`src/rtl/branch_sequencer_pkg.sv`:
```
// Shared definitions for the branch sequencer and the external compare unit.
//   op_e          : control-transfer opcode encoding on the request port
//   F3_*          : branch condition codes (funct3), also decoded by the compare unit
//   state_t/ST_*  : sequencer FSM state encoding, exposed on the debug port
//   funct3_legal  : true for the six defined branch conditions
package branch_sequencer_pkg;

    typedef enum logic [1:0] {
        OP_BRANCH = 2'd0,
        OP_JAL    = 2'd1,
        OP_JALR   = 2'd2,
        OP_RSVD   = 2'd3
    } op_e;

    localparam logic [2:0] F3_BEQ  = 3'b000;
    localparam logic [2:0] F3_BNE  = 3'b001;
    localparam logic [2:0] F3_BLT  = 3'b100;
    localparam logic [2:0] F3_BGE  = 3'b101;
    localparam logic [2:0] F3_BLTU = 3'b110;
    localparam logic [2:0] F3_BGEU = 3'b111;

    typedef logic [1:0] state_t;

    localparam state_t ST_IDLE  = 2'd0;
    localparam state_t ST_ISSUE = 2'd1;
    localparam state_t ST_WAIT  = 2'd2;
    localparam state_t ST_RESP  = 2'd3;

    // 010 and 011 are the only undefined branch conditions.
    function automatic logic funct3_legal(input logic [2:0] f3);
        return (f3 != 3'b010) && (f3 != 3'b011);
    endfunction

endpackage

```
`src/rtl/branch_sequencer_if.sv`:
```
// Bundle of the sequencer's request, compare-unit and response signals.
//   request  : req_valid/req_ready, op, funct3, pc, rs1, rs2, imm
//   compare  : cmp_start, cmp_rs1, cmp_rs2, cmp_funct3 out; cmp_done, cmp_jump in
//   response : resp_valid/resp_ready, next_pc, link, taken, misaligned, illegal, timeout
//
// Handshakes: a transfer happens on a rising clock edge where valid and ready
// are both 1. The producer holds valid and its payload stable until that edge;
// ready never depends combinationally on valid. cmp_start/cmp_done are not a
// valid/ready pair: cmp_start is a single-cycle pulse and cmp_done is a pulse
// that is only meaningful while the sequencer is waiting for it.
interface branch_sequencer_if;
    import branch_sequencer_pkg::*;

    logic        req_valid;
    logic        req_ready;
    logic [1:0]  op;
    logic [2:0]  funct3;
    logic [31:0] pc;
    logic [31:0] rs1;
    logic [31:0] rs2;
    logic [31:0] imm;

    logic        cmp_start;
    logic [31:0] cmp_rs1;
    logic [31:0] cmp_rs2;
    logic [2:0]  cmp_funct3;
    logic        cmp_done;
    logic        cmp_jump;

    logic        resp_valid;
    logic        resp_ready;
    logic [31:0] next_pc;
    logic [31:0] link;
    logic        taken;
    logic        misaligned;
    logic        illegal;
    logic        timeout;

    // Sequencer side.
    modport slave (
        input  req_valid, op, funct3, pc, rs1, rs2, imm,
        input  cmp_done, cmp_jump, resp_ready,
        output req_ready, cmp_start, cmp_rs1, cmp_rs2, cmp_funct3,
        output resp_valid, next_pc, link, taken, misaligned, illegal, timeout
    );

    // Environment side: request source, compare unit and response consumer.
    modport master (
        output req_valid, op, funct3, pc, rs1, rs2, imm,
        output cmp_done, cmp_jump, resp_ready,
        input  req_ready, cmp_start, cmp_rs1, cmp_rs2, cmp_funct3,
        input  resp_valid, next_pc, link, taken, misaligned, illegal, timeout
    );

endinterface

```
`src/rtl/branch_target_calc.sv`:
```
// Combinational address arithmetic for control transfers.
//   pc_i, rs1_i, imm_i : instruction PC, base register, sign-extended immediate
//   pc_imm_o           : pc + imm (branch / JAL target), 32-bit wrap
//   rs1_imm_o          : (rs1 + imm) with bit 0 cleared (JALR target)
//   pc4_o              : pc + 4 (fall-through and link address), 32-bit wrap
module branch_target_calc (
    input  logic [31:0] pc_i,
    input  logic [31:0] rs1_i,
    input  logic [31:0] imm_i,
    output logic [31:0] pc_imm_o,
    output logic [31:0] rs1_imm_o,
    output logic [31:0] pc4_o
);

    assign pc_imm_o  = pc_i + imm_i;
    assign rs1_imm_o = (rs1_i + imm_i) & ~32'd1;
    assign pc4_o     = pc_i + 32'd4;

endmodule

```
`src/rtl/branch_sequencer.sv`:
```
// Control-transfer sequencer: accepts BRANCH/JAL/JALR requests, runs branch
// conditions through an external compare unit and returns the redirect target.
//   clk, rst     : clock, synchronous active-high reset
//   bus (slave)  : request, compare-unit and response signals (branch_sequencer_if)
//   dbg_state_o  : current FSM state (ST_* encoding from the package)
// Parameter CMP_TIMEOUT: maximum number of cycles spent waiting for cmp_done.
module branch_sequencer
    import branch_sequencer_pkg::*;
#(
    parameter int CMP_TIMEOUT = 15
) (
    input  logic                clk,
    input  logic                rst,
    branch_sequencer_if.slave   bus,
    output state_t              dbg_state_o
);

    state_t      state_q, state_d;
    logic [3:0]  cnt_q, cnt_d;
    logic [31:0] pc_q, pc_d;
    logic [31:0] imm_q, imm_d;
    logic [31:0] cmp_rs1_q, cmp_rs1_d;
    logic [31:0] cmp_rs2_q, cmp_rs2_d;
    logic [2:0]  cmp_f3_q, cmp_f3_d;
    logic [31:0] next_pc_q, next_pc_d;
    logic [31:0] link_q, link_d;
    logic        taken_q, taken_d;
    logic        mis_q, mis_d;
    logic        ill_q, ill_d;
    logic        tmo_q, tmo_d;

    // Result of the transition into RESP, committed to the output registers
    // only on that transition so the outputs stay frozen while stalled.
    logic [31:0] r_next;
    logic        r_taken;
    logic        r_ill;
    logic        r_tmo;
    logic [3:0]  cnt_inc;

    logic        in_idle;
    logic [31:0] calc_pc, calc_imm;
    logic [31:0] pc_imm, rs1_imm, pc4;

    // JAL/JALR resolve in the acceptance cycle, so the adder sees the live
    // request in IDLE and the captured branch operands everywhere else.
    assign in_idle  = (state_q == ST_IDLE);
    assign calc_pc  = in_idle ? bus.pc  : pc_q;
    assign calc_imm = in_idle ? bus.imm : imm_q;

    branch_target_calc u_calc (
        .pc_i      (calc_pc),
        .rs1_i     (bus.rs1),
        .imm_i     (calc_imm),
        .pc_imm_o  (pc_imm),
        .rs1_imm_o (rs1_imm),
        .pc4_o     (pc4)
    );

    assign cnt_inc = cnt_q + 4'd1;

    always_comb begin
        state_d   = state_q;
        cnt_d     = cnt_q;
        pc_d      = pc_q;
        imm_d     = imm_q;
        cmp_rs1_d = cmp_rs1_q;
        cmp_rs2_d = cmp_rs2_q;
        cmp_f3_d  = cmp_f3_q;
        next_pc_d = next_pc_q;
        link_d    = link_q;
        taken_d   = taken_q;
        mis_d     = mis_q;
        ill_d     = ill_q;
        tmo_d     = tmo_q;
        r_next    = pc4;
        r_taken   = 1'b0;
        r_ill     = 1'b0;
        r_tmo     = 1'b0;

        case (state_q)
            ST_IDLE: begin
                if (bus.req_valid) begin
                    pc_d      = bus.pc;
                    imm_d     = bus.imm;
                    cmp_rs1_d = bus.rs1;
                    cmp_rs2_d = bus.rs2;
                    cmp_f3_d  = bus.funct3;
                    state_d   = ST_RESP;
                    case (op_e'(bus.op))
                        OP_BRANCH: begin
                            if (funct3_legal(bus.funct3)) state_d = ST_ISSUE;
                            else                          r_ill   = 1'b1;
                        end
                        OP_JAL: begin
                            r_taken = 1'b1;
                            r_next  = pc_imm;
                        end
                        OP_JALR: begin
                            r_taken = 1'b1;
                            r_next  = rs1_imm;
                        end
                        default: r_ill = 1'b1;
                    endcase
                end
            end
            ST_ISSUE: begin
                cnt_d   = 4'd0;
                state_d = ST_WAIT;
            end
            ST_WAIT: begin
                // A done arriving on the final allowed cycle is still honoured.
                if (bus.cmp_done) begin
                    r_taken = bus.cmp_jump;
                    r_next  = bus.cmp_jump ? pc_imm : pc4;
                    state_d = ST_RESP;
                end else begin
                    cnt_d = cnt_inc;
                    if (cnt_inc == 4'(CMP_TIMEOUT)) begin
                        r_tmo   = 1'b1;
                        state_d = ST_RESP;
                    end
                end
            end
            default: begin
                if (bus.resp_ready) state_d = ST_IDLE;
            end
        endcase

        if (state_q != ST_RESP && state_d == ST_RESP) begin
            next_pc_d = r_next;
            link_d    = pc4;
            taken_d   = r_taken;
            mis_d     = r_taken && (r_next[1:0] != 2'b00);
            ill_d     = r_ill;
            tmo_d     = r_tmo;
        end
    end

    always_ff @(posedge clk) begin
        if (rst) begin
            state_q   <= ST_IDLE;
            cnt_q     <= 4'd0;
            pc_q      <= 32'd0;
            imm_q     <= 32'd0;
            cmp_rs1_q <= 32'd0;
            cmp_rs2_q <= 32'd0;
            cmp_f3_q  <= 3'd0;
            next_pc_q <= 32'd0;
            link_q    <= 32'd0;
            taken_q   <= 1'b0;
            mis_q     <= 1'b0;
            ill_q     <= 1'b0;
            tmo_q     <= 1'b0;
        end else begin
            state_q   <= state_d;
            cnt_q     <= cnt_d;
            pc_q      <= pc_d;
            imm_q     <= imm_d;
            cmp_rs1_q <= cmp_rs1_d;
            cmp_rs2_q <= cmp_rs2_d;
            cmp_f3_q  <= cmp_f3_d;
            next_pc_q <= next_pc_d;
            link_q    <= link_d;
            taken_q   <= taken_d;
            mis_q     <= mis_d;
            ill_q     <= ill_d;
            tmo_q     <= tmo_d;
        end
    end

    assign bus.req_ready  = (state_q == ST_IDLE);
    assign bus.cmp_start  = (state_q == ST_ISSUE);
    assign bus.resp_valid = (state_q == ST_RESP);
    assign bus.cmp_rs1    = cmp_rs1_q;
    assign bus.cmp_rs2    = cmp_rs2_q;
    assign bus.cmp_funct3 = cmp_f3_q;
    assign bus.next_pc    = next_pc_q;
    assign bus.link       = link_q;
    assign bus.taken      = taken_q;
    assign bus.misaligned = mis_q;
    assign bus.illegal    = ill_q;
    assign bus.timeout    = tmo_q;
    assign dbg_state_o    = state_q;

endmodule

```
`src/flat_wrapper.sv`:
```
// flat-port wrapper written by rule: the top's interface ports become plain ports
module branch_sequencer_flat import branch_sequencer_pkg::*;
#(
    parameter int CMP_TIMEOUT = 15
)
  (clk, rst, dbg_state_o, bus_req_valid, bus_op, bus_funct3, bus_pc, bus_rs1, bus_rs2, bus_imm, bus_cmp_done, bus_cmp_jump, bus_resp_ready, bus_req_ready, bus_cmp_start, bus_cmp_rs1, bus_cmp_rs2, bus_cmp_funct3, bus_resp_valid, bus_next_pc, bus_link, bus_taken, bus_misaligned, bus_illegal, bus_timeout);
  branch_sequencer_if bus_i ();
  input  logic clk;
  input  logic rst;
  output state_t dbg_state_o;
  input wire logic [$bits(bus_i.req_valid)-1:0] bus_req_valid;
  input wire logic [$bits(bus_i.op)-1:0] bus_op;
  input wire logic [$bits(bus_i.funct3)-1:0] bus_funct3;
  input wire logic [$bits(bus_i.pc)-1:0] bus_pc;
  input wire logic [$bits(bus_i.rs1)-1:0] bus_rs1;
  input wire logic [$bits(bus_i.rs2)-1:0] bus_rs2;
  input wire logic [$bits(bus_i.imm)-1:0] bus_imm;
  input wire logic [$bits(bus_i.cmp_done)-1:0] bus_cmp_done;
  input wire logic [$bits(bus_i.cmp_jump)-1:0] bus_cmp_jump;
  input wire logic [$bits(bus_i.resp_ready)-1:0] bus_resp_ready;
  output wire logic [$bits(bus_i.req_ready)-1:0] bus_req_ready;
  output wire logic [$bits(bus_i.cmp_start)-1:0] bus_cmp_start;
  output wire logic [$bits(bus_i.cmp_rs1)-1:0] bus_cmp_rs1;
  output wire logic [$bits(bus_i.cmp_rs2)-1:0] bus_cmp_rs2;
  output wire logic [$bits(bus_i.cmp_funct3)-1:0] bus_cmp_funct3;
  output wire logic [$bits(bus_i.resp_valid)-1:0] bus_resp_valid;
  output wire logic [$bits(bus_i.next_pc)-1:0] bus_next_pc;
  output wire logic [$bits(bus_i.link)-1:0] bus_link;
  output wire logic [$bits(bus_i.taken)-1:0] bus_taken;
  output wire logic [$bits(bus_i.misaligned)-1:0] bus_misaligned;
  output wire logic [$bits(bus_i.illegal)-1:0] bus_illegal;
  output wire logic [$bits(bus_i.timeout)-1:0] bus_timeout;
  assign bus_i.req_valid = bus_req_valid;
  assign bus_i.op = bus_op;
  assign bus_i.funct3 = bus_funct3;
  assign bus_i.pc = bus_pc;
  assign bus_i.rs1 = bus_rs1;
  assign bus_i.rs2 = bus_rs2;
  assign bus_i.imm = bus_imm;
  assign bus_i.cmp_done = bus_cmp_done;
  assign bus_i.cmp_jump = bus_cmp_jump;
  assign bus_i.resp_ready = bus_resp_ready;
  assign bus_req_ready = bus_i.req_ready;
  assign bus_cmp_start = bus_i.cmp_start;
  assign bus_cmp_rs1 = bus_i.cmp_rs1;
  assign bus_cmp_rs2 = bus_i.cmp_rs2;
  assign bus_cmp_funct3 = bus_i.cmp_funct3;
  assign bus_resp_valid = bus_i.resp_valid;
  assign bus_next_pc = bus_i.next_pc;
  assign bus_link = bus_i.link;
  assign bus_taken = bus_i.taken;
  assign bus_misaligned = bus_i.misaligned;
  assign bus_illegal = bus_i.illegal;
  assign bus_timeout = bus_i.timeout;
  branch_sequencer #(.CMP_TIMEOUT(CMP_TIMEOUT)) u_core (.clk(clk), .rst(rst), .bus(bus_i), .dbg_state_o(dbg_state_o));
endmodule
```
`config.mk`:
```
export PLATFORM = ihp-sg13g2
export DESIGN_NAME = branch_sequencer_flat
export DESIGN_NICKNAME = d
export VERILOG_FILES = /design/src/rtl/branch_sequencer_pkg.sv /design/src/rtl/branch_sequencer_if.sv /design/src/rtl/branch_target_calc.sv /design/src/rtl/branch_sequencer.sv /design/src/flat_wrapper.sv
export SDC_FILE = /design/constraint.sdc
export NUM_CORES = 1
export LEC_CHECK = 0
export BUFFER_PORTS_ARGS = -buffer_cell sg13g2_buf_2
export CAP_MARGIN = 25
export CORE_MARGIN = 20
export CORE_UTILIZATION = 48
export CTS_BUF_LIST = sg13g2_buf_4
export CTS_CLUSTER_DIAMETER = 60
export DETAILED_ROUTE_END_ITERATION = 8
export GPL_ROUTABILITY_DRIVEN = 0
export GPL_TIMING_DRIVEN = 0
export HOLD_SLACK_MARGIN = 0.08
export PLACE_DENSITY = 0.73
export SETUP_SLACK_MARGIN = 0.2
export SYNTH_ARGS = -nofsm -noshare
export SYNTH_HDL_FRONTEND = slang
export SYNTH_SLANG_ARGS = --single-unit
```
`constraint.sdc`:
```
create_clock -name clk -period 3.46 [get_ports clk]
set_input_delay 0.519 -clock clk [delete_from_list [all_inputs] [get_ports clk]]
set_output_delay 0.519 -clock clk [all_outputs]
set_load 0.005 [all_outputs]
```
==> summary.md, run 1 <==
| Metric | Value |
|---|---|
| Period utilisation layout | `99.2%` |
| Combinational Power Share | `29.6%` |
| Number of warnings issued by yosys | `1` |
| Min-Delay Startpoint | `bus_pc[11]` |
| Routed Wire Length | `81300 microns` |
| Number of synthesized register bits | `205` |
| Detailed placer's ending HPWL | `65500 microns` |
| Pins over their fanout limit | `0` |
| Register area share after synthesis | `38.0%` |
| Worst Setup End Kind | `flop` |
| Clock skew | `0.0430 ns` |
| Per-cell routed wire length | `31.0 microns` |
| Switching share of total power | `27.5%` |
| Source of the worst register-to-register timing path | `u_core.dbg_state_o[0]$_SDFF_PP0_` |
| Worst-path maximum fanout | `4` |
| Initial core utilization | `48.9%` |
| Relative contribution of the clock network to total power | `18.6%` |
| Final standard cell count with taps included and fillers excluded | `2623` |
| Final critical path time including I/O delays and setup | `3.43 ns` |
| Die area | `75400 sq um` |
| Unique cell type count in the Yosys netlist | `43` |
| VDD IR-drop max | `0.00545 V` |
| Cell family with most CP delay | `compound AO/OA/AOI/OAI gates` |
| Startpoint of the most critical setup path | `u_core.dbg_state_o[0]$_SDFF_PP0_` |
| Number of violations of the max-capacitance limit | `0` |
| Number of sinks driven by the clock tree | `205` |
| Die boundary width | `275 microns` |
| Netlist area before placement | `26400 sq um` |
| Site Rows | `61` |
| Destination of the worst hold path | `u_core.pc_q[11]$_SDFFE_PP0P_` |
| Sort of element at the start of the critical path | `flop` |
| Number of buffers inserted by hold repair at cts | `0` |
| Switching power of the nets | `1.85 mW` |
| Post-synthesis instance total | `1906` |
| Highest achievable clock rate | `0.291 GHz` |
| Total number of tap cells | `0` |
| Data arrival at the endpoint of the critical path | `3.69 ns` |
| Final number of hold-violating endpoints | `0` |
| Syn avg cell area | `13.9 sq um` |
| Commonest register cell after synthesis | `sg13g2_dfrbpq_1` |
| Global-route usage over all layers | `13.5%` |
| P_leak | `1440 nW` |
| Clock root buffer | `sg13g2_buf_4` |
| Required time at the endpoint of the critical path | `3.72 ns` |
| Wire length of the first global-routing pass | `115000 microns` |
| Slack of the worst reg-to-reg path | `0.03 ns` |
| Share of post-route cells with drive strength above 1 | `19.7%` |
| Clock network latency to the later pin of the worst-skew pair | `0.43 ns` |
| Slowest stage cell, crit path | `sg13g2_dfrbpq_2` |
| Buffer and inverter count on the worst path | `15` |
| Reg-to-reg endpoint | `u_core.bus.next_pc[30]$_SDFFE_PP0P_` |
| Maximum clock path buffer count | `3` |
| Core Footprint | `54000 sq um` |
| Pwr Total | `6.72 mW` |
| Category of the critical setup timing path | `reg -> reg` |
| Diode insertion count for antenna repair | `0` |
| Flop pwr share | `51.8%` |
| # setup viols final | `0` |
| Vias in the first global route | `15000` |
| Final layout net count | `2740` |
| Depth of the worst hold-timing path | `3` |
| Drt initial violations | `1115` |
| # DRC | `0` |
| Final design area excluding fillers | `33500 sq um` |
| Antenna violations before repair | `0` |
| Status | `finished, final reports clean` |
| Number of cells in the design after placement | `2450` |
| Worst Max-Slew Pin Slew | `0.361 ns` |
| Internal power | `4.87 mW` |
| Total placed instance area | `30800 sq um` |
| Number of levels in the clock H-tree | `3` |
| Power density over the cells | `200 nW/um^2` |
| TritonRoute pass-1 iters | `5` |
| Total of buffers placed on input and output ports | `241` |
| Largest net degree at the start of global routing | `9` |
| Via count of the routed design | `15700` |
| Worst hold-check path type | `in -> reg` |
| Layout overhead on the synthesized area | `26.9%` |
| Max-slew violation count | `0` |
| TritonCTS buffer count | `42` |
| RSZ-0062 raised after global routing | `yes` |
| TritonCTS clock tree | `built` |
| Largest stage delay on the critical path | `0.21 ns` |
| Leftover overflow at the end of global routing | `0` |
| Filler Cell Count | `3018` |
| Worst slew slack as a fraction of its limit | `85.6%` |
| Number of placed I/O pins | `279` |
| Antenna-violating nets left | `0` |
| Die Y-Extent | `275 microns` |
| Path depth of the worst reg2reg path | `30` |
| Most used cell, CP | `sg13g2_buf_16` |
| Via density per instance | `5.98` |
| CTS clk-pin slew, worst paths | `0.06 ns` |
-- timing repair --
item                                    CTS  global route
endpoints found under the setup margin  201           103
gates resized for setup                 109            73
pin swaps                                61            97
setup buffers                            65            42
-- metal layers --
metal   track usage (%)  routed length [microns]  up-vias
Metal1                -                        -     7697
Metal2             33.2                    39800     7249
Metal3             21.3                    35300      710
Metal4            0.801                     5910       24
Metal5            0.158                      398        -
-- kinds of logic after synthesis --
| logic type | synth area share (%) |
|---|---|
| xor gates and xnor gates | 6.92 |
| muxes | 5.39 |
| DFF | 38.0 |
| AOI/OAI and AO/OA | 14.9 |
| buffers and inverters | 8.91 |
| other | 0.0275 |
| and+or+nand+nor | 25.8 |
-- power groups by stage --
| stage | sequential [mW] | combinational (mW) | clock [mW] |
|---|---|---|---|
| finish | 3.48 | 1.99 | 1.25 |
| global route | 3.48 | 2.13 | 1.35 |
| CTS | 3.48 | 1.85 | 1.24 |
| detailed placement | 3.52 | 1.71 | 0 |
| global placement | 3.52 | 1.60 | 0 |
| floorplan | 3.51 | 1.12 | 0 |
-- cell type report --
cell class | instances | area (sq um) | share of cell area, %
Tie cell | 205 | 1490 | 4.44
Clock inverter | 17 | 169 | 0.504
Sequential cell | 205 | 10000 | 30.0
Multi-Input combinational cell | 1426 | 14200 | 42.4
Clock buffer | 49 | 711 | 2.12
Buffer | 220 | 2250 | 6.72
Timing Repair Buffer | 447 | 4330 | 12.9
Inverter | 54 | 308 | 0.921
-- worst register-to-register path: cells and delay by family (launching register included) --
kind	cells	stage delay [ns]
buffers and inverters	15	1.05
multiplexers	1	0.17
AO/OA/AOI/OAI	8	1.12
AND/OR/NAND/NOR	6	0.74
flip-flops	1	0.21
-- flip-flops by register name (all words and copies together), names as in the netlist --
register               cells
u_core.imm_q              32
u_core.bus.cmp_funct3      3
u_core.bus.taken           1
u_core.bus.next_pc        32
u_core.bus.link           32
u_core.pc_q               32
u_core.cnt_q               4
u_core.bus.illegal         1
u_core.dbg_state_o         2
u_core.bus.timeout         1
u_core.bus.cmp_rs2        32
u_core.bus.misaligned      1
u_core.bus.cmp_rs1        32
-- Yosys cell counts (15+ instances only) --
cell type	n	share of area, %
sg13g2_nand2_1	379	10
sg13g2_a21oi_1	219	7.5
sg13g2_dfrbpq_1	205	38
sg13g2_nor2_1	163	4.5
sg13g2_buf_1	154	4.2
sg13g2_xnor2_1	94	5.2
sg13g2_o21ai_1	85	2.9
sg13g2_mux2_1	74	5.1
sg13g2_nor3_1	66	2.3
sg13g2_inv_1	52	1.1
sg13g2_and2_1	51	1.8
sg13g2_a221oi_1	43	2.4
sg13g2_buf_2	40	1.4
sg13g2_nand3_1	39	1.3
sg13g2_xor2_1	32	1.8
sg13g2_a21o_1	26	1.3
sg13g2_or2_1	26	0.89
sg13g2_nor2b_1	20	0.69
sg13g2_a22oi_1	17	0.70
sg13g2_buf_4	15	0.82
-- how the worst max path moves through the flow --
stage          slack, ns  cells after the start                             endpoint
6_report            0.03                     30  u_core.bus.next_pc[30]$_SDFFE_PP0P_
3_5_place_dp       -2.56                     28        u_core.imm_q[25]$_SDFFE_PP0P_
4_1_cts             0.07                     29  u_core.bus.next_pc[30]$_SDFFE_PP0P_
2_1_floorplan       0.81                     19  u_core.bus.next_pc[31]$_SDFFE_PP0P_
5_1_grt            -0.16                     34  u_core.bus.next_pc[31]$_SDFFE_PP0P_
3_3_place_gp        0.32                     23  u_core.bus.next_pc[30]$_SDFFE_PP0P_
-- through the flow --
step | util, % | hold slack (ns) | TNS (ns) | setup WS (ns)
4_1_cts | 60.7 | 0.259 | 0 | 0.0708
3_3_place_gp | 55.7 | 0.284 | 0 | 0.318
5_1_grt | 62.0 | 0.233 | -0.739 | -0.160
6_report | 62.0 | 0.280 | 0 | 0.0279
3_5_place_dp | 57.0 | 0.288 | -376.96 | -2.56
2_1_floorplan | - | 0.277 | 0 | 0.812
-- cells in the final DEF (no fill, tap or decap), types with 10 or more instances in the layout --
cell / count
sg13g2_nand2_1: 372
sg13g2_buf_2: 309
sg13g2_buf_1: 286
sg13g2_tiehi: 205
sg13g2_dfrbpq_1: 204
sg13g2_a21oi_1: 201
sg13g2_nor2_1: 155
sg13g2_xnor2_1: 94
sg13g2_buf_4: 87
sg13g2_o21ai_1: 85
sg13g2_mux2_1: 73
sg13g2_nor3_1: 64
sg13g2_inv_1: 55
sg13g2_and2_1: 51
sg13g2_a221oi_1: 43
sg13g2_nand3_1: 39
sg13g2_xor2_1: 32
sg13g2_a21o_1: 26
sg13g2_or2_1: 26
sg13g2_a21oi_2: 21
sg13g2_nor2b_1: 19
sg13g2_buf_8: 18
sg13g2_a22oi_1: 17
sg13g2_buf_16: 16
sg13g2_nand2b_1: 14
sg13g2_nor2_2: 13
sg13g2_nand4_1: 12
sg13g2_nand2_2: 10
Note: power is estimated with default switching activity, not from simulation.
==> inputs of run 2 (changes only) <==
--- a/config.mk
+++ b/config.mk
@@ -15,8 +15,9 @@
 export GPL_ROUTABILITY_DRIVEN = 0
 export GPL_TIMING_DRIVEN = 0
 export HOLD_SLACK_MARGIN = 0.08
-export PLACE_DENSITY = 0.73
+export PLACE_DENSITY = 0.7
 export SETUP_SLACK_MARGIN = 0.2
 export SYNTH_ARGS = -nofsm -noshare
 export SYNTH_HDL_FRONTEND = slang
+export SYNTH_HIERARCHICAL = 1
 export SYNTH_SLANG_ARGS = --single-unit
==> run 2 against run 1 <==
  * The flow now finishes with violations (setup timing)
  * Sequential share of layout area decreased by 0.77 points
  * Clock skew shrank 0.015 ns
  * Sequential power about the same
  * Power rose by 3.6%
  * Critical path depth grew 18
  * Combinational power is 9% higher
  * Critical path type unchanged
==> summary.md, run 2 <==
| Metric | Value |
|---|---|
| # DRC | `0` |
| Metal3 capacity usage during global routing | `20.1%` |
| Status | `finished with violations` |
| Pwr Total | `6.95 mW` |
| Share of post-route cells with drive strength above 1 | `22.4%` |
| Worst Setup End Kind | `flop` |
| Max-slew violation count | `0` |
| Most used cell, CP | `sg13g2_buf_1` |
| GRT Max-Usage Layer | `Metal2` |
| Highest achievable clock rate | `0.259 GHz` |
| Clock network latency to the later pin of the worst-skew pair | `0.40 ns` |
| Total routed wire length on the Metal2 layer | `38800 microns` |
| Register area share after synthesis | `38.5%` |
| Die boundary width | `273 microns` |
| Number of warnings issued by yosys | `5` |
| Unique cell type count in the Yosys netlist | `41` |
| Slowest stage cell, crit path | `sg13g2_dfrbpq_2` |
| Largest net degree at the start of global routing | `9` |
| TritonCTS buffer count | `43` |
| Number of placed I/O pins | `279` |
| Worst-path maximum fanout | `7` |
| Clock root buffer | `sg13g2_buf_4` |
| Drt initial violations | `1108` |
| Period utilisation layout | `112%` |
| Slack of the critical path | `-0.406 ns` |
| Data arrival at the endpoint of the critical path | `4.14 ns` |
| Number of sinks driven by the clock tree | `205` |
| Number of buffers inserted by hold repair at cts | `0` |
| Final design area excluding fillers | `34400 sq um` |
| Global-route usage over all layers | `13.1%` |
| Total length of routed Metal3 wires | `32700 microns` |
| RSZ-0062 raised after global routing | `yes` |
| Metal4 Track Usage GR | `0.893%` |
| Category of the critical setup timing path | `reg -> reg` |
| Clock skew | `0.0278 ns` |
| Final standard cell count with taps included and fillers excluded | `2641` |
| Number of violations of the max-capacitance limit | `0` |
| Per-cell routed wire length | `29.2 microns` |
| Number of synthesized register bits | `205` |
| Leading post-synthesis cells by cell area | `sg13g2_dfrbpq_1 39%, sg13g2_nand2_1 10%, sg13g2_a21oi_1 8.5%` |
| VDD IR-drop max | `0.00575 V` |
| Commonest register cell after synthesis | `sg13g2_dfrbpq_1` |
| Setup TNS Final | `-3.76 ns` |
| Sort of element at the start of the critical path | `flop` |
| Die area | `74600 sq um` |
| Total of buffers placed on input and output ports | `275` |
| Cell family with most CP delay | `buffers and inverters` |
| Largest stage delay on the critical path | `0.20 ns` |
| Layout overhead on the synthesized area | `31.9%` |
| Via count of the routed design | `15600` |
| Via density per instance | `5.92` |
| Antenna-violating nets left | `0` |
| Maximum clock path buffer count | `3` |
| Routed Wire Length | `77200 microns` |
| Die Y-Extent | `273 microns` |
| Top cell type's share of synthesized area | `38.5%` |
| Worst setup slack after placement | `-1.60 ns` |
| Violations in the final reports | `setup timing` |
| # setup viols final | `21` |
| Metal4 wire length | `5660 microns` |
| Diode insertion count for antenna repair | `0` |
| CTS clk-pin slew, worst paths | `0.06 ns` |
| TritonRoute pass-1 iters | `5` |
| Number of levels in the clock H-tree | `3` |
| Yosys top cell by area | `sg13g2_dfrbpq_1` |
| Power density over the cells | `202 nW/um^2` |
| P_leak | `1350 nW` |
| Required time at the endpoint of the critical path | `3.73 ns` |
| Worst Max-Slew Pin Slew | `0.433 ns` |
| Initial core utilization | `49.4%` |
| Pins over their fanout limit | `0` |
| Core Footprint | `52800 sq um` |
| Total number of tap cells | `0` |
| Final critical path time including I/O delays and setup | `3.87 ns` |
| Buffer and inverter count on the worst path | `42` |
| Vias in the first global route | `15100` |
| Leftover overflow at the end of global routing | `0` |
| Syn avg cell area | `14.6 sq um` |
| Most frequent cells in the layout | `363 x sg13g2_buf_2, 348 x sg13g2_nand2_1, 315 x sg13g2_buf_1` |
| Wire length of the first global-routing pass | `112000 microns` |
| Cell with the most instances after synthesis | `sg13g2_nand2_1` |
| Final number of hold-violating endpoints | `0` |
| Antenna violations before repair | `0` |
| TritonCTS clock tree | `built` |
| Ranking of synthesized cells by instance count | `360 x sg13g2_nand2_1, 245 x sg13g2_a21oi_1, 205 x sg13g2_dfrbpq_1` |
| Worst hold-check path type | `in -> reg` |
| Total placed instance area | `30900 sq um` |
| Netlist area before placement | `26100 sq um` |
| Post-synthesis instance total | `1785` |
| Site Rows | `60` |
| Most frequent standard cell in the layout excluding fill and tap cells | `sg13g2_buf_2` |
| Final layout net count | `2756` |
| Worst slew slack as a fraction of its limit | `82.7%` |
| Metal2 Track Usage GR | `32.8%` |
| Number of cells in the design after placement | `2376` |
| Detailed placer's ending HPWL | `60500 microns` |
==> run 2: changes by cell type after synthesis, moves of 19 or more <==
cell	change
sg13g2_nand4_1	+21
sg13g2_a21oi_1	+26
sg13g2_nand2_1	-19
sg13g2_nand2b_1	+36
sg13g2_nor3_1	-31
sg13g2_buf_1	-62
sg13g2_nor2_1	-102
sg13g2_and2_1	-26
sg13g2_o21ai_1	+26
==> run 2: layout make-up <==
type | instances | area (sq um)
sequential | 205 | 10000
fill | 2816 | 18400
clock buffer | 49 | 711
multi-input combinational | 1336 | 13800
inverter | 65 | 361
tie | 206 | 1500
clock inverter | 20 | 212
timing repair buffer | 583 | 5310
buffer | 177 | 2430
==> run 2: per-stage QoR <==
step                hold WS (ns)  util (%)
finish                     0.290      65.1
CTS                        0.269      64.1
floorplan                  0.277         -
global route               0.226      65.1
global placement           0.284      56.9
detailed placement         0.287      58.5
==> run 2: path summary, 6_finish.rpt <==
path                                        from                                     to  slack, ns  cells past startpoint
max reg2reg     u_core/dbg_state_o[1]$_SDFF_PP0_    u_core/bus.next_pc[20]$_SDFFE_PP0P_      -0.41                     48
min                                bus_funct3[0]  u_core/bus.cmp_funct3[0]$_SDFFE_PP0P_       0.29                      3
max             u_core/dbg_state_o[1]$_SDFF_PP0_    u_core/bus.next_pc[20]$_SDFFE_PP0P_      -0.41                     48
min reg2reg  u_core/bus.cmp_rs2[10]$_SDFFE_PP0P_    u_core/bus.cmp_rs2[10]$_SDFFE_PP0P_       0.30                      2
==> run 2: tightest hold or removal path, delay by kind of cell <==
kind	cells	cell delay, ns
buffers and inverters	1	0.06
AO/OA/AOI/OAI	1	0.05
AND/OR/NAND/NOR	1	0.03
==> run 2: per-layer routing <==
layer   up-vias  share of wire, %
Metal4        8               7.3
Metal3      744                42
Metal1     7682                 -
Metal2     7208                50
Metal5        -             0.029
==> run 2: where the power goes <==
group	internal [mW]	switching [mW]	total [mW]
clock	0.577	0.696	1.27
combinational	1.02	1.15	2.17
sequential	3.43	0.0782	3.51
total	5.03	1.92	6.95
==> run 2: logic make-up (layout without fill, tap and decap cells) <==
group,count (synthesis),in the layout,share of synthesized area [%]
DFF,205,205,38.5
and+or+nand+nor,660,660,21.0
muxes,66,66,4.59
xor gates and xnor gates,155,155,8.63
other,2,206,0.0557
buffers and inverters,242,894,9.81
AOI/OAI and AO/OA,455,455,17.4
==> run 2: what timing repair did <==
action                     CTS  global route
setup buffers              164            32
gates resized for setup    133            67
pin swaps                   91            44
setup endpoints to repair   45            36
==> inputs of run 3 (changes only) <==
--- a/config.mk
+++ b/config.mk
@@ -5,6 +5,7 @@
 export SDC_FILE = /design/constraint.sdc
 export NUM_CORES = 1
 export LEC_CHECK = 0
+export ABC_AREA = 1
 export BUFFER_PORTS_ARGS = -buffer_cell sg13g2_buf_2
 export CAP_MARGIN = 25
 export CORE_MARGIN = 20
@@ -15,8 +16,9 @@
 export GPL_ROUTABILITY_DRIVEN = 0
 export GPL_TIMING_DRIVEN = 0
 export HOLD_SLACK_MARGIN = 0.08
-export PLACE_DENSITY = 0.7
+export PLACE_DENSITY = 0.71
 export SETUP_SLACK_MARGIN = 0.2
+export SKIP_CTS_REPAIR_TIMING = 1
 export SYNTH_ARGS = -nofsm -noshare
 export SYNTH_HDL_FRONTEND = slang
 export SYNTH_HIERARCHICAL = 1
==> run 3 against run 2 <==
  * The flow still finishes with violations (setup timing)
  * Final area shrank 8.3%
  * Global-route usage shrank 1.4 points
  * Register-to-register slack gained 0.17 ns
  * Clock power shrank 14%
  * Die area shrank 3.8%
  * Fmax grew 4.6%
  * Non-clock buffer count shrank 195
  * Critical endpoint is now u_core/bus.next_pc[30]$_SDFFE_PP0P_
  * Worst hold slack gained 0.0036 ns
  * Combinational power grew 11%
  * Power grew 3.3%
==> summary.md, run 3 <==
| Metric | Value |
|---|---|
| Status | `finished with violations` |
| Violations in the final reports | `setup timing` |
| Top cell type's share of synthesized area | `40.3%` |
| TritonRoute pass-1 iters | `4` |
| Clock network latency to the later pin of the worst-skew pair | `0.38 ns` |
| Period utilisation layout | `107%` |
| Total routed wire length on the Metal2 layer | `32500 microns` |
| Vias in the first global route | `13500` |
| Wire length of the first global-routing pass | `96200 microns` |
| Syn avg cell area | `13.3 sq um` |
| Number of placed I/O pins | `279` |
| Unique cell type count in the Yosys netlist | `35` |
| Sequential cell area | `10000 sq um` |
| Initial core utilization | `49.1%` |
| Die boundary width | `268 microns` |
| Source of the worst register-to-register timing path | `u_core/dbg_state_o[0]$_SDFF_PP0_` |
| Min-Delay Startpoint | `u_core/bus.cmp_rs1[25]$_SDFFE_PP0P_` |
| Most used cell, CP | `sg13g2_nand2_2` |
| Category of the critical setup timing path | `reg -> reg` |
| Final critical path time including I/O delays and setup | `3.70 ns` |
| Number of levels in the clock H-tree | `3` |
| Number of warnings issued by yosys | `5` |
| Detailed placer's ending HPWL | `56100 microns` |
| Die Y-Extent | `268 microns` |
| Most frequent standard cell in the layout excluding fill and tap cells | `sg13g2_buf_2` |
| Die area | `71700 sq um` |
| Final standard cell count with taps included and fillers excluded | `2607` |
| Ranking of synthesized cells by instance count | `309 x sg13g2_nand2_1, 266 x sg13g2_inv_1, 219 x sg13g2_o21ai_1` |
| # DRC | `0` |
| Leading post-synthesis cells by cell area | `sg13g2_dfrbpq_1 40%, sg13g2_nand2_1 9.0%, sg13g2_o21ai_1 8.0%` |
| Total number of tap cells | `0` |
| P_leak | `1350 nW` |
| Final design area excluding fillers | `31500 sq um` |
| Register area share after synthesis | `40.3%` |
| Per-cell routed wire length | `26.1 microns` |
| Clock root buffer | `sg13g2_buf_4` |
| Sort of element at the start of the critical path | `flop` |
| Drt initial violations | `877` |
| Area taken by multi-input logic gates | `12100 sq um` |
| Global-route usage over all layers | `11.7%` |
| Total length of routed Metal3 wires | `32100 microns` |
| Total of buffers placed on input and output ports | `277` |
| Slack of the critical path | `-0.236 ns` |
| Filler Cell Count | `2846` |
| Worst slack on hold paths | `0.293 ns` |
| Maximum clock path buffer count | `3` |
| Via count of the routed design | `14200` |
| Pwr Total | `7.19 mW` |
| # setup viols final | `10` |
| Total placed instance area | `29500 sq um` |
| Post-synthesis instance total | `1872` |
| Commonest register cell after synthesis | `sg13g2_dfrbpq_1` |
| Core Footprint | `50700 sq um` |
| Largest net degree at the start of global routing | `9` |
| Yosys top cell by area | `sg13g2_dfrbpq_1` |
| Site Rows | `59` |
| Max-slew violation count | `0` |
| CTS clk-pin slew, worst paths | `0.06 ns` |
| Final layout net count | `2730` |
| Power density over the cells | `228 nW/um^2` |
| Netlist area before placement | `24900 sq um` |
| Number of violations of the max-capacitance limit | `0` |
| TritonCTS clock tree | `built` |
| Routed Wire Length | `67900 microns` |
| Metal4 wire length | `3270 microns` |
| Data arrival at the endpoint of the critical path | `3.95 ns` |
| Worst Max-Slew Pin Slew | `0.579 ns` |
| Largest stage delay on the critical path | `0.22 ns` |
| Via density per instance | `5.46` |
| Cell with the most instances after synthesis | `sg13g2_nand2_1` |
| Leftover overflow at the end of global routing | `0` |
| Worst hold-check path type | `reg -> reg` |
| Worst Setup End Kind | `flop` |
| Share of post-route cells with drive strength above 1 | `24.8%` |
| Highest achievable clock rate | `0.271 GHz` |
| RSZ-0062 raised after global routing | `yes` |
| Worst slew slack as a fraction of its limit | `76.9%` |
| Startpoint of the most critical setup path | `u_core/dbg_state_o[0]$_SDFF_PP0_` |
| TritonCTS buffer count | `41` |
| Worst-path maximum fanout | `8` |
| Required time at the endpoint of the critical path | `3.71 ns` |
| Number of sinks driven by the clock tree | `205` |
| Most frequent cells in the layout | `303 x sg13g2_buf_2, 291 x sg13g2_nand2_1, 273 x sg13g2_inv_1` |
| Slowest stage cell, crit path | `sg13g2_dfrbpq_2` |
| Diode insertion count for antenna repair | `0` |
| Number of synthesized register bits | `205` |
| Pins over their fanout limit | `0` |
| VDD IR-drop max | `0.00545 V` |
| Antenna-violating nets left | `0` |
| Layout overhead on the synthesized area | `26.6%` |
| Antenna violations before repair | `0` |
| Clock skew | `0.0186 ns` |
| Worst setup slack after placement | `-0.771 ns` |
| Number of cells in the design after placement | `2441` |
| Final number of hold-violating endpoints | `0` |
[run 3: cell types whose count changed after synthesis, sizes merged, moves of 29 or more]
cell | before | now
o21ai | 111 | 219
a21o | 31 | 2
xnor2 | 106 | 56
inv | 65 | 285
nand2 | 363 | 418
nor2 | 64 | 195
buf | 177 | 93
a21oi | 247 | 185
a221oi | 47 | 1
nand4 | 33 | 2
mux2 | 66 | 0
[run 3: metal layers]
metal   global-route usage, %  vias to the layer above  part of all wire (%)
Metal1                      -                     7308                     -
Metal2                   27.0                     6445                    48
Metal3                   20.4                      474                    47
Metal4                  0.143                        6                   4.8
Metal5                      0                        -                  0.14
[run 3: layout make-up]
cell class,count,area share (%)
timing repair buffer,472,13.1
sequential,205,31.9
buffer,93,4.30
tie,206,4.74
multi-input combinational,1287,38.4
clock inverter,18,0.512
clock buffer,41,1.89
inverter,285,5.19
[run 3: kinds of logic (layout without fill, tap and decap cells)]
family,Yosys count,after routing,synth area share (%)
and+or+nand+nor,792,792,28.3
xor gates and xnor gates,78,78,4.54
buffers and inverters,378,909,11.4
AOI/OAI and AO/OA,417,417,15.3
other,2,206,0.0583
DFF,205,205,40.3
[run 3: worst paths after layout]
kind | endpoint | slack [ns] | depth (start not counted)
setup / recovery | u_core/bus.next_pc[30]$_SDFFE_PP0P_ | -0.24 | 35
hold / removal | u_core/bus.cmp_rs1[25]$_SDFFE_PP0P_ | 0.29 | 2
setup reg to reg | u_core/bus.next_pc[30]$_SDFFE_PP0P_ | -0.24 | 35
hold reg to reg | u_core/bus.cmp_rs1[25]$_SDFFE_PP0P_ | 0.29 | 2
[run 3: critical path: cells and delay by family (launching register included)]
| kind | cells | cell delay (ns) |
|---|---|---|
| xor+xnor | 1 | 0.14 |
| buf+inv | 9 | 0.69 |
| compound gates | 2 | 0.31 |
| flops | 1 | 0.22 |
| simple gates | 23 | 2.21 |
[run 3: stage by stage]
stage,util [%],TNS (ns)
final,62.2,-1.56
after floorplan,-,0
after global routing,62.2,-4.89
after detailed placement,58.2,-8.53
after CTS,59.7,-9.34
after global placement,57.0,-3.86
[run 3: report_power, final]
part	internal (mW)	switching, mW
clock network	0.477	0.615
logic	0.990	1.42
registers	3.59	0.0886
